## src/rtl/sqrt_arbiter_if.sv

```systemverilog
// Bundle between requesters, the sqrt arbiter and the shared sqrt unit.
// rsp_err exists only when SQRT_ARB_TIMEOUT_EN is defined.
interface sqrt_arbiter_if #(
   parameter int NUM_REQ = 4,
   parameter int MAG_W   = 32,
   parameter int RES_W   = 16
);
   logic [NUM_REQ-1:0]       req;
   logic [NUM_REQ*MAG_W-1:0] mag_in;
   logic [NUM_REQ-1:0]       gnt;
   logic [NUM_REQ-1:0]       rsp_vld;
   logic [RES_W-1:0]         rsp_root;
   logic                     busy;
   logic                     sq_go;
   logic [MAG_W-1:0]         sq_mag;
   logic                     sq_done;
   logic [RES_W-1:0]         sq_root;
`ifdef SQRT_ARB_TIMEOUT_EN
   logic                     rsp_err;
`endif

   // slave: the arbiter; master: requesters plus the sqrt unit
   modport slave (
`ifdef SQRT_ARB_TIMEOUT_EN
      output rsp_err,
`endif
      input  req, mag_in, sq_done, sq_root,
      output gnt, rsp_vld, rsp_root, busy, sq_go, sq_mag
   );

   modport master (
`ifdef SQRT_ARB_TIMEOUT_EN
      input  rsp_err,
`endif
      output req, mag_in, sq_done, sq_root,
      input  gnt, rsp_vld, rsp_root, busy, sq_go, sq_mag
   );
endinterface

```

## src/rtl/sqrt_arbiter.sv

```systemverilog
// Round-robin arbiter sharing one iterative sqrt unit among NUM_REQ requesters.
// Optional watchdog on the sqrt unit enabled by defining SQRT_ARB_TIMEOUT_EN.
//
// state | meaning
// IDLE  | waiting for any req; grant, latch operand and fire sq_go on exit
// RUN   | operand held on sq_mag; waiting for sq_done (or watchdog expiry)
// GAP   | rsp_vld pulse cycle; requests ignored, busy cleared on exit
module sqrt_arbiter #(
   parameter int NUM_REQ = 4,
   parameter int MAG_W   = 32,
   parameter int RES_W   = 16,
   parameter int TIMEOUT = 64
) (
   input  logic          clk,
   input  logic          rst,
   sqrt_arbiter_if.slave arb_if
);
   localparam int IDX_W = $clog2(NUM_REQ);

   if (NUM_REQ < 2 || NUM_REQ > 8 || 2*RES_W != MAG_W || TIMEOUT < 1) begin : g_bad_cfg
      $error("sqrt_arbiter: unsupported parameter combination");
   end

   typedef enum logic [1:0] {IDLE, RUN, GAP} state_t;

   state_t             state_q, state_d;
   logic [IDX_W-1:0]   rr_ptr_q, rr_ptr_d;
   logic [IDX_W-1:0]   idx_q, idx_d;
   logic [IDX_W-1:0]   pick, idx_nxt;
   logic               found;
   int                 slot;
   logic [MAG_W-1:0]   mag_q, mag_d;
   logic [NUM_REQ-1:0] gnt_q, gnt_d;
   logic [NUM_REQ-1:0] rsp_vld_q, rsp_vld_d;
   logic [RES_W-1:0]   rsp_root_q, rsp_root_d;
   logic               busy_q, busy_d;
   logic               sq_go_q, sq_go_d;
`ifdef SQRT_ARB_TIMEOUT_EN
   localparam int TMR_W = $clog2(TIMEOUT + 1);
   logic [TMR_W-1:0]   tmr_q, tmr_d;
   logic               rsp_err_q, rsp_err_d;
`endif

   // First set request at or above rr_ptr, wrapping
   always_comb begin
      found = 1'b0;
      pick  = '0;
      slot  = 0;
      for (int k = 0; k < NUM_REQ; k++) begin
         slot = (int'(rr_ptr_q) + k) % NUM_REQ;
         if (!found && arb_if.req[IDX_W'(slot)]) begin
            found = 1'b1;
            pick  = IDX_W'(slot);
         end
      end
   end

   assign idx_nxt = (idx_q == IDX_W'(NUM_REQ - 1)) ? '0 : idx_q + 1'b1;

   always_comb begin
      state_d    = state_q;
      rr_ptr_d   = rr_ptr_q;
      idx_d      = idx_q;
      mag_d      = mag_q;
      gnt_d      = '0;
      sq_go_d    = 1'b0;
      rsp_vld_d  = '0;
      rsp_root_d = rsp_root_q;
      busy_d     = busy_q;
`ifdef SQRT_ARB_TIMEOUT_EN
      tmr_d      = tmr_q;
      rsp_err_d  = 1'b0;
`endif
      unique case (state_q)
         IDLE: begin
            if (found) begin
               idx_d        = pick;
               mag_d        = arb_if.mag_in[pick*MAG_W +: MAG_W];
               gnt_d[pick]  = 1'b1;
               sq_go_d      = 1'b1;
               busy_d       = 1'b1;
               state_d      = RUN;
`ifdef SQRT_ARB_TIMEOUT_EN
               tmr_d        = TMR_W'(TIMEOUT - 1);
`endif
            end
         end
         RUN: begin
            if (arb_if.sq_done) begin
               rsp_root_d       = arb_if.sq_root;
               rsp_vld_d[idx_q] = 1'b1;
               rr_ptr_d         = idx_nxt;
               state_d          = GAP;
            end
`ifdef SQRT_ARB_TIMEOUT_EN
            else if (tmr_q == '0) begin
               rsp_root_d       = '1;
               rsp_vld_d[idx_q] = 1'b1;
               rsp_err_d        = 1'b1;
               rr_ptr_d         = idx_nxt;
               state_d          = GAP;
            end else begin
               tmr_d = tmr_q - 1'b1;
            end
`endif
         end
         GAP: begin
            busy_d  = 1'b0;
            state_d = IDLE;
         end
         default: state_d = IDLE;
      endcase
   end

   always_ff @(posedge clk) begin
      if (rst) begin
         state_q    <= IDLE;
         rr_ptr_q   <= '0;
         idx_q      <= '0;
         mag_q      <= '0;
         gnt_q      <= '0;
         rsp_vld_q  <= '0;
         rsp_root_q <= '0;
         busy_q     <= 1'b0;
         sq_go_q    <= 1'b0;
`ifdef SQRT_ARB_TIMEOUT_EN
         tmr_q      <= '0;
         rsp_err_q  <= 1'b0;
`endif
      end else begin
         state_q    <= state_d;
         rr_ptr_q   <= rr_ptr_d;
         idx_q      <= idx_d;
         mag_q      <= mag_d;
         gnt_q      <= gnt_d;
         rsp_vld_q  <= rsp_vld_d;
         rsp_root_q <= rsp_root_d;
         busy_q     <= busy_d;
         sq_go_q    <= sq_go_d;
`ifdef SQRT_ARB_TIMEOUT_EN
         tmr_q      <= tmr_d;
         rsp_err_q  <= rsp_err_d;
`endif
      end
   end

   assign arb_if.gnt      = gnt_q;
   assign arb_if.rsp_vld  = rsp_vld_q;
   assign arb_if.rsp_root = rsp_root_q;
   assign arb_if.busy     = busy_q;
   assign arb_if.sq_go    = sq_go_q;
   assign arb_if.sq_mag   = mag_q;
`ifdef SQRT_ARB_TIMEOUT_EN
   assign arb_if.rsp_err  = rsp_err_q;
`endif
endmodule

```

## src/flat_wrapper.sv

```systemverilog
// flat-port wrapper written by rule: the top's interface ports become plain ports
module sqrt_arbiter_flat 
#(
   parameter int NUM_REQ = 4,
   parameter int MAG_W   = 32,
   parameter int RES_W   = 16,
   parameter int TIMEOUT = 64
)
  (clk, rst, arb_if_req, arb_if_mag_in, arb_if_sq_done, arb_if_sq_root, arb_if_gnt, arb_if_rsp_vld, arb_if_rsp_root, arb_if_busy, arb_if_sq_go, arb_if_sq_mag);
  sqrt_arbiter_if #(.NUM_REQ(NUM_REQ), .MAG_W(MAG_W), .RES_W(RES_W)) arb_if_i ();
  input  logic clk;
  input  logic rst;
  input wire logic [$bits(arb_if_i.req)-1:0] arb_if_req;
  input wire logic [$bits(arb_if_i.mag_in)-1:0] arb_if_mag_in;
  input wire logic [$bits(arb_if_i.sq_done)-1:0] arb_if_sq_done;
  input wire logic [$bits(arb_if_i.sq_root)-1:0] arb_if_sq_root;
  output wire logic [$bits(arb_if_i.gnt)-1:0] arb_if_gnt;
  output wire logic [$bits(arb_if_i.rsp_vld)-1:0] arb_if_rsp_vld;
  output wire logic [$bits(arb_if_i.rsp_root)-1:0] arb_if_rsp_root;
  output wire logic [$bits(arb_if_i.busy)-1:0] arb_if_busy;
  output wire logic [$bits(arb_if_i.sq_go)-1:0] arb_if_sq_go;
  output wire logic [$bits(arb_if_i.sq_mag)-1:0] arb_if_sq_mag;
  assign arb_if_i.req = arb_if_req;
  assign arb_if_i.mag_in = arb_if_mag_in;
  assign arb_if_i.sq_done = arb_if_sq_done;
  assign arb_if_i.sq_root = arb_if_sq_root;
  assign arb_if_gnt = arb_if_i.gnt;
  assign arb_if_rsp_vld = arb_if_i.rsp_vld;
  assign arb_if_rsp_root = arb_if_i.rsp_root;
  assign arb_if_busy = arb_if_i.busy;
  assign arb_if_sq_go = arb_if_i.sq_go;
  assign arb_if_sq_mag = arb_if_i.sq_mag;
  sqrt_arbiter #(.NUM_REQ(NUM_REQ), .MAG_W(MAG_W), .RES_W(RES_W), .TIMEOUT(TIMEOUT)) u_core (.clk(clk), .rst(rst), .arb_if(arb_if_i));
endmodule
```

## config.mk

```make
export PLATFORM = asap7
export DESIGN_NAME = sqrt_arbiter_flat
export DESIGN_NICKNAME = d
export VERILOG_FILES = /design/src/rtl/sqrt_arbiter_if.sv /design/src/rtl/sqrt_arbiter.sv /design/src/flat_wrapper.sv
export SDC_FILE = /design/constraint.sdc
export NUM_CORES = 1
export LEC_CHECK = 0
export BUFFER_PORTS_ARGS = -buffer_cell BUFx2_ASAP7_75t_R
export CAP_MARGIN = 20
export CORE_ASPECT_RATIO = 0.9
export CORE_MARGIN = 1.2
export CORE_UTILIZATION = 50
export CORNER = WC
export CTS_CLUSTER_DIAMETER = 5
export DETAILED_ROUTE_END_ITERATION = 12
export PLACE_DENSITY = 0.81
export SYNTH_ARGS = -nofsm -noshare
export SYNTH_HDL_FRONTEND = slang
export SYNTH_SLANG_ARGS = --single-unit
```

## constraint.sdc

```tcl
# times in ps, capacitances in fF
create_clock -name clk -period 660 [get_ports clk]
set_input_delay 66 -clock clk [delete_from_list [all_inputs] [get_ports clk]]
set_output_delay 66 -clock clk [all_outputs]
set_load 10 [all_outputs]
```

==> metrics.txt, run 1 <==
max incr delay on CP 132 ps; n_diodes 0; IO Pins 209; FF+latch count, synth 64; Startpoint Class register; Clock Latency Late Sink 92 ps; post-DP HPWL 1.24 mm; fin crit period 498 ps; worst setup margin 162 ps; Yosys cell types 27; initial DRC count 236; fraction of layout cells with a size suffix above 1 0.627; commonest non-fill, non-tap cells in the layout 211 x BUFx2, 121 x OA211x2, 69 x INVx1, 63 x DFFHQNx1, 38 x AO21x1; Hold-fix buffers, CTS 0; Final setup viols 0; Initial Utilization 0.521; Routed Antenna Nets 0; routability cong. 0.585; Reg clk slew, reported paths 39 ps; type of the worst setup path register to register; Via Count 5386; Period Utilization, post-route 0.755; aggregate global-route resource usage 0.105; Routed WL 1.68 mm; fin. max-slew vios 0; status completed; peak supply drop 1.48 mV; die outline width 14.2 um; largest net degree at the start of global routing 54; grt total ovfl 0; setup slack, reg-to-reg 162 ps; Mapped Nets 663; Placed Instance Area 70.4 um2; die area 185 um2; Nets 786; post-synthesis sequential area ratio 0.298; CP cell instances OA211x2, OAI21x1, BUFx3, OA21x2, OA211x2; Fmax 2010 MHz; PostCTS Resize Cnt 0; vias per cell 7.52; Setup TNS Final 0 ps; H-tree Lvls 3; final hold vios 0; Core Footprint 120 um2; wire per inst 2.34 um; relative slew slack 0.273; CTS tree done; Root Driver BUFx4; yosys warns 1; Avg Inst Size Synth 0.122 um2; Mapped Area 62.6 um2; port buffer count 208; Worst-Margin Slew 233 ps; drt first pass iters 4; non-filler cells in the finished layout 716; vias in the first global route 5156; Inst Count DP 700; post-layout instance area 73.1 um2; critical path endpoint category register; worst-path maximum fanout 17; post-synthesis cell count 512; DR DRC count 0; area growth from synthesis to layout 16.7%; Hold Crit Class input pin to register; CP max-delay cell DFFHQNx1; CTS Buf Count 9; die height 13.0 um; total power 0.322 mW; Setup Buffers After CTS 0; Clock Path Buffers 2; crit path DAT 568 ps; most used cell along the critical path OA211x2; WP data required 730 ps; CTS sink cnt 64; unrepaired setup endpoints after global routing no; dpl ws 155 ps; max-cap violations 0; Pleak 877 nW; placement row count 38; pwr/cell area 4410 mW/mm2; clk_skew 7.57 ps; commonest non-fill, non-tap cell in the layout BUFx2; first-pass GRT wire length 2.45 mm
-- final cells by class --
cell class	instances	area (um2)
fill	658	47.2
multi-input combinational	275	30.7
sequential	64	18.7
timing repair buffer	213	15.6
inverter	72	3.22
tap	76	2.22
clock buffer	11	1.79
clock inverter	5	0.889
-- cells by family (layout without fill, tap and decap cells) --
group,Yosys count,after routing,share of synthesized area
DFF,64,64,0.298
xor gates and xnor gates,1,1,0.00256
AOI/OAI and AO/OA,235,235,0.429
and+or+nand+nor,39,39,0.0587
buffers and inverters,173,301,0.212
-- cells in the mapped netlist, drive strengths merged --
library cell,n,share of area
NAND2,22,0.034
INV,72,0.051
OAI21,3,0.0056
OA21,35,0.057
OR4,2,0.0033
OA211,121,0.23
BUF,101,0.16
AND2,5,0.0079
NOR2,2,0.0028
OR3,1,0.0014
DFFHQN,64,0.30
AOI21,1,0.0019
AND3,6,0.0084
OR2,1,0.0014
AO21,38,0.053
OA31,1,0.0035
AO32,2,0.0037
XOR2,1,0.0026
AO221,33,0.077
AO22,1,0.0021
-- metrics by stage --
step                hold WS (ps)   util
floorplan                   68.5      -
CTS                         12.8  0.608
finish                      14.5  0.608
global placement             102  0.585
detailed placement           102  0.585
global route                10.7  0.608
-- final timing paths --
check | depth (start not counted) | end | from
setup / recovery | 5 | u_core.arb_if.sq_mag[8] | u_core.rr_ptr_q[1]
hold / removal | 2 | u_core.state_q[1] | rst
setup reg to reg | 5 | u_core.arb_if.sq_mag[8] | u_core.rr_ptr_q[1]
hold reg to reg | 1 | u_core.arb_if.rsp_vld[1] | u_core.idx_q[1]
-- worst max-delay path: cells and delay by family (launching register included) --
family                 cells  cell delay [ps]
flip-flops                 1              132
AO/OA/AOI/OAI              4              247
buffers and inverters      1               84
-- registers in the layout (all words and copies together) (netlist names) --
register	flops
u_core.arb_if.gnt	4
u_core.arb_if.busy	1
u_core.state_q	2
u_core.arb_if.sq_mag	32
u_core.rr_ptr_q	2
u_core.arb_if.sq_go	1
u_core.arb_if.rsp_vld	4
u_core.arb_if.rsp_root	16
u_core.idx_q	2
-- power breakdown --
| part | leakage, nW | switching, mW | internal (mW) | total, mW |
|---|---|---|---|---|
| Sequential | 177 | 0.00475 | 0.104 | 0.109 |
| Combinational | 657 | 0.0719 | 0.0558 | 0.128 |
| Clock | 42.3 | 0.0376 | 0.0466 | 0.0842 |
-- metal layers --
metal / wire [um] / up-vias / part of all wire / track usage
M7: 0 / - / 0 / 0
M6: 0 / 0 / 0 / 0
M5: 116 / 0 / 0.069 / 0.0457
M4: 266 / 119 / 0.16 / 0.0485
M3: 716 / 522 / 0.43 / 0.197
M2: 579 / 2694 / 0.34 / 0.228
M1: - / 2051 / - / -
Note: power is estimated with default switching activity, not from simulation.
==> run 2: changes to the inputs <==
--- a/config.mk
+++ b/config.mk
@@ -9,11 +9,11 @@
 export CAP_MARGIN = 20
 export CORE_ASPECT_RATIO = 0.9
 export CORE_MARGIN = 1.2
-export CORE_UTILIZATION = 50
+export CORE_UTILIZATION = 45
 export CORNER = WC
 export CTS_CLUSTER_DIAMETER = 5
 export DETAILED_ROUTE_END_ITERATION = 12
-export PLACE_DENSITY = 0.81
+export PLACE_DENSITY = 0.77
 export SYNTH_ARGS = -nofsm -noshare
 export SYNTH_HDL_FRONTEND = slang
 export SYNTH_SLANG_ARGS = --single-unit
==> constraint.sdc (replaced) <==
# times in ps, capacitances in fF
create_clock -name clk -period 420 [get_ports clk]
set_input_delay 42 -clock clk [delete_from_list [all_inputs] [get_ports clk]]
set_output_delay 42 -clock clk [all_outputs]
set_load 10 [all_outputs]
==> run 2 against run 1 <==
Effect of this change: sequential cell count unchanged; global-route usage down 0.47 points; wire length up 8.6%; combinational power up 66%; clock-buffer cell count down 2; largest cell class unchanged; largest power group unchanged.
==> metrics.txt, run 2 (synthesis results as in run 1) <==
status completed; power share of the combinational group 0.441; Sw Share 0.384; most used cell along the critical path OA211x2; Reg clk slew, reported paths 39 ps; Pleak 943 nW; clk_skew 6.55 ps; Initial Utilization 0.469; area growth from synthesis to layout 22.7%; Clock Latency Late Sink 92 ps; switching power 0.186 mW; CTS Buf Count 9; peak supply drop 1.94 mV; wire per inst 2.38 um; DR DRC count 0; largest net degree at the start of global routing 33; Final setup viols 0; Startpoint Class register; fin. max-slew vios 0; CP Capture Point u_core.arb_if.sq_mag[14]; FF-to-FF Start u_core.rr_ptr_q[0]; WP data required 508 ps; dpl ws -12.5 ps; final hold vios 0; fraction of layout cells with a size suffix above 1 0.653; Routed Antenna Nets 0; unrepaired setup endpoints after global routing no; IO Pins 209; relative slew slack 0.675; setup slack, reg-to-reg 9 ps; Period Utilization, post-route 0.977; die area 202 um2; CTS tree done; Hold Crit Class input pin to register; crit path DAT 499 ps; initial DRC count 144; Clock Path Buffers 2; first-pass GRT wire length 2.60 mm; routability cong. 0.587; CP cell instances BUFx2, AO22x1, OA211x2, AO221x1, OA211x2; Root Driver BUFx4; Largest register FFs 32; grt total ovfl 0; H-tree Lvls 3; aggregate global-route resource usage 0.101; max incr delay on CP 122 ps; Setup crit start u_core.rr_ptr_q[0]; worst setup margin 9.50 ps; Nets 832; drt first pass iters 4; fin crit period 411 ps; placement row count 40; post-DP HPWL 1.29 mm; type of the worst setup path register to register; port buffer count 208; R2R cell count 5; commonest non-fill, non-tap cells in the layout 238 x BUFx2, 124 x OA211x2, 69 x INVx1, 62 x DFFHQNx1, 38 x AO21x1; total power 0.484 mW; worst r2r dst u_core.arb_if.sq_mag[14]; hold_ws 9.48 ps; max-cap violations 0; commonest non-fill, non-tap cell in the layout BUFx2; Worst-Margin Slew 104 ps; Routed WL 1.82 mm; worst-path maximum fanout 8; Core Footprint 134 um2; Via Count 5792; critical path endpoint category register; die height 13.6 um; CTS sink cnt 64; vias in the first global route 5249; FILL cells 714; Fmax 2440 MHz; P_int 0.297 mW; share of power burned in registers 0.354; n_diodes 0; pwr/cell area 6290 mW/mm2; vias per cell 7.56; CP max-delay cell DFFHQNx2; die outline width 14.8 um; Setup TNS Final 0 ps; clock share of power 0.205
-- run 2: cell count changes in the layout (fill, tap and decap cells not counted), moves of 2 or more --
cell	delta
OA211x2	+3
BUFx6f	+7
BUFx24	-2
BUFx3	+4
BUFx2	+27
AO221x2	+3
INVx5	+3
-- run 2: critical path, delay by kind of cell (launching register included) --
family / cells / cell delay, ps
compound gates: 4 / 233
flops: 1 / 122
buf+inv: 1 / 49
-- run 2: how the worst min path moves through the flow --
stage                                  from                      end  slack (ps)  depth (start not counted)
after global routing      arb_if_mag_in[39]  u_core.arb_if.sq_mag[7]         0.7                          3
after global placement                  rst        u_core.state_q[1]          87                          2
after floorplan                         rst        u_core.state_q[1]          45                          1
after CTS                    arb_if_sq_done        u_core.state_q[0]           2                          3
after detailed placement                rst        u_core.state_q[1]          90                          2
final                     arb_if_mag_in[39]  u_core.arb_if.sq_mag[7]           9                          3
-- run 2: per-layer routing --
metal  vias up  wire length, um  track usage
M5           0              145       0.0530
M7           -                0            0
M3         596              779        0.185
M1        2164                -            -
M2        2894              621        0.220
M6           0                0            0
M4         138              279       0.0373
-- run 2: through the flow --
step	util	std cells	cell area (um2)
global placement	0.542	722	72.4
global route	0.576	766	76.9
CTS	0.568	758	75.8
detailed placement	0.542	722	72.4
floorplan	-	512	62.6
finish	0.576	766	76.9
-- run 2: power by group through the flow --
stage	Sequential, mW	Combinational (mW)	Clock (mW)
2_1_floorplan	0.176	0.188	0
3_3_place_gp	0.177	0.203	0
3_5_place_dp	0.177	0.205	0
4_1_cts	0.171	0.209	0.0992
5_1_grt	0.172	0.221	0.105
6_report	0.171	0.213	0.0991
-- run 2: final cells by class --
cell class / count / area [um2] / share of cell area
Tap cell: 80 / 2.33 / 0.0303
Inverter: 72 / 3.22 / 0.0419
Clock inverter: 7 / 0.875 / 0.0114
Clock buffer: 9 / 0.919 / 0.0119
Sequential cell: 64 / 18.7 / 0.243
Multi-Input combinational cell: 281 / 31.6 / 0.410
Timing Repair Buffer: 253 / 19.3 / 0.251
-- run 2: what timing repair did --
item / in CTS / in global routing
hold buffers: 17 / 1
setup buffers: 1 / 3
gates cloned: 2 / 4
pin swaps: 0 / 2
resized for setup: 1 / 4
setup endpoints to repair: 32 / 31
endpoints found under the hold margin: 19 / 1
==> run 3: changes to the inputs <==
--- a/config.mk
+++ b/config.mk
@@ -5,15 +5,15 @@
 export SDC_FILE = /design/constraint.sdc
 export NUM_CORES = 1
 export LEC_CHECK = 0
+export ABC_AREA = 1
 export BUFFER_PORTS_ARGS = -buffer_cell BUFx2_ASAP7_75t_R
-export CAP_MARGIN = 20
 export CORE_ASPECT_RATIO = 0.9
 export CORE_MARGIN = 1.2
-export CORE_UTILIZATION = 45
+export CORE_UTILIZATION = 50
 export CORNER = WC
 export CTS_CLUSTER_DIAMETER = 5
 export DETAILED_ROUTE_END_ITERATION = 12
-export PLACE_DENSITY = 0.77
+export PLACE_DENSITY = 0.79
 export SYNTH_ARGS = -nofsm -noshare
 export SYNTH_HDL_FRONTEND = slang
 export SYNTH_SLANG_ARGS = --single-unit
==> constraint.sdc (replaced) <==
# times in ps, capacitances in fF
create_clock -name clk -period 530 [get_ports clk]
set_input_delay 53 -clock clk [delete_from_list [all_inputs] [get_ports clk]]
set_output_delay 53 -clock clk [all_outputs]
set_load 10 [all_outputs]
==> run 3 against run 2 <==
Effect of this change: global-route usage increased by 0.44 points; hold slack better by 0.92 ps; critical endpoint is now u_core.arb_if.sq_mag[18]; clock-buffer cell count increased by 3; highest routed layer unchanged; combinational power is 65% higher; synthesized area grew 10%.
==> metrics.txt, run 3 <==
count leader, synth AOI21x1; final core utilization 0.655; Clock Latency Late Sink 94 ps; max-cap violations 0; die area 200 um2; CP max-delay cell DFFHQNx1; largest net degree at the start of global routing 36; hold_ws 10.4 ps; peak supply drop 2.63 mV; Initial Utilization 0.519; fin. max-slew vios 0; CTS tree done; vias in the first global route 5857; post-DP HPWL 1.39 mm; Synth area leader DFFHQNx1; dominant synthesized flop cell DFFHQNx1; critical path endpoint category register; WP data required 606 ps; port buffer count 208; Routed WL 1.72 mm; post-layout instance area 87.1 um2; dpl ws 1.15 ps; first-pass GRT wire length 2.70 mm; Avg Inst Size Synth 0.114 um2; Nets 945; final hold vios 0; Core Footprint 133 um2; Root Driver BUFx4; worst setup margin 16.4 ps; Fmax 1950 MHz; vias per cell 6.72; Routed Antenna Nets 0; Hold Crit Class input pin to register; DR DRC count 0; die height 13.5 um; Via Count 5910; Worst-Margin Slew 183 ps; Placed Instance Area 83.5 um2; area growth from synthesis to layout 26.3%; unrepaired setup endpoints after global routing yes; max incr delay on CP 91 ps; commonest non-fill, non-tap cell in the layout BUFx2; Inst Count DP 849; Mapped Area 68.9 um2; Mapped Nets 755; Synth top area share 0.271; Setup TNS Final 0 ps; post-synthesis cell count 604; yosys warns 1; Clock Path Buffers 2; delay-heaviest family, CP simple AND/OR/NAND/NOR gates; initial DRC count 95; non-filler cells in the finished layout 879; fraction of layout cells with a size suffix above 1 0.378; Commonest cells post-synth 99 x AOI21x1, 79 x NAND2x1, 75 x INVx1, 66 x OAI21x1, 64 x DFFHQNx1; clk_skew 6.02 ps; drt first pass iters 4; aggregate global-route resource usage 0.105; crit path DAT 589 ps; grt total ovfl 0; FF+latch count, synth 64; fin crit period 514 ps; worst-path maximum fanout 21; Reg clk slew, reported paths 36 ps; Largest register FFs 32; IO Pins 209; Period Utilization, post-route 0.969; Yosys cell types 26; status completed; pwr/cell area 7060 mW/mm2; wire per inst 1.96 um; commonest non-fill, non-tap cells in the layout 226 x BUFx2, 99 x AOI21x1, 79 x NAND2x1, 74 x INVx1, 66 x OAI21x1; CTS Buf Count 9; routability cong. 0.583; placement row count 40; relative slew slack 0.427; Synth area leaders DFFHQNx1 27%, AOI21x1 17%, OAI21x1 11%; n_diodes 0; Final setup viols 0; H-tree Lvls 3; post-synthesis sequential area ratio 0.271; Startpoint Class register; total power 0.615 mW; Buf/Inv on CP 3; die outline width 14.8 um; type of the worst setup path register to register; CP cell instances BUFx3, NOR2x1, OAI21x1, NAND2x1, BUFx2, NAND3x1, NAND3x1, BUFx10, AND3x1, NOR2x1, AOI21x1; CTS sink cnt 64; Pleak 992 nW; ys async rst share 0
run 3: cell types whose count changed in the layout (fill, tap and decap cells not counted), moves of 32 or more:
cell / change
OAI21x1: +63
AOI21x1: +98
OA211x2: -105
NAND2x1: +60
NOR2x1: +44
AO221x1: -32
run 3: cell families after synthesis:
logic type                share of synthesized area
buffers and inverters                         0.132
xor gates and xnor gates                    0.00698
DFF                                           0.271
AOI/OAI and AO/OA                             0.362
and+or+nand+nor                               0.228
run 3: report_power, final:
group	total [mW]	leakage, nW	switching, mW	internal, mW
Sequential	0.159	177	0.0108	0.148
Combinational	0.352	773	0.233	0.118
Clock	0.105	42.2	0.0452	0.0592
run 3: path summary, 6_finish.rpt:
path,startpoint,to,slack [ps],cells after the start
min reg2reg,u_core.arb_if.sq_mag[15],u_core.arb_if.sq_mag[15],98,2
max,u_core.rr_ptr_q[0],u_core.arb_if.sq_mag[18],16,11
max reg2reg,u_core.rr_ptr_q[0],u_core.arb_if.sq_mag[18],16,11
min,arb_if_mag_in[48],u_core.arb_if.sq_mag[16],10,5
run 3: worst register-to-register path: cells and delay by family (launching register included):
| family | cells | stage delay (ps) |
|---|---|---|
| buf+inv | 3 | 145 |
| compound gates | 2 | 48 |
| simple gates | 6 | 213 |
| flops | 1 | 91 |
run 3: final cells by class:
class                   instances  area [um2]
fillers                       707        45.9
repair buffers                246        19.2
well taps                      80        2.33
multi-input cells             397        41.3
clock inverters                 4       0.350
inverters                      76        3.38
flip-flops and latches         64        18.7
clock buffers                  12        1.91
run 3: timing repair:
item	4_1_cts	5_1_grt
endpoints found under the setup margin	15	32
pin swaps	0	4
setup buffers	3	4
cloned	0	1
hold buffers	6	0
gates resized for setup	0	9
endpoints found under the hold margin	6	0
run 3: routing by layer:
layer | global-route usage | vias up | wire [um]
M1 | - | 2345 | -
M2 | 0.214 | 2994 | 564
M3 | 0.192 | 430 | 752
M4 | 0.0507 | 141 | 228
M5 | 0.0641 | 0 | 177
M6 | 0 | 0 | 0
M7 | 0 | - | 0
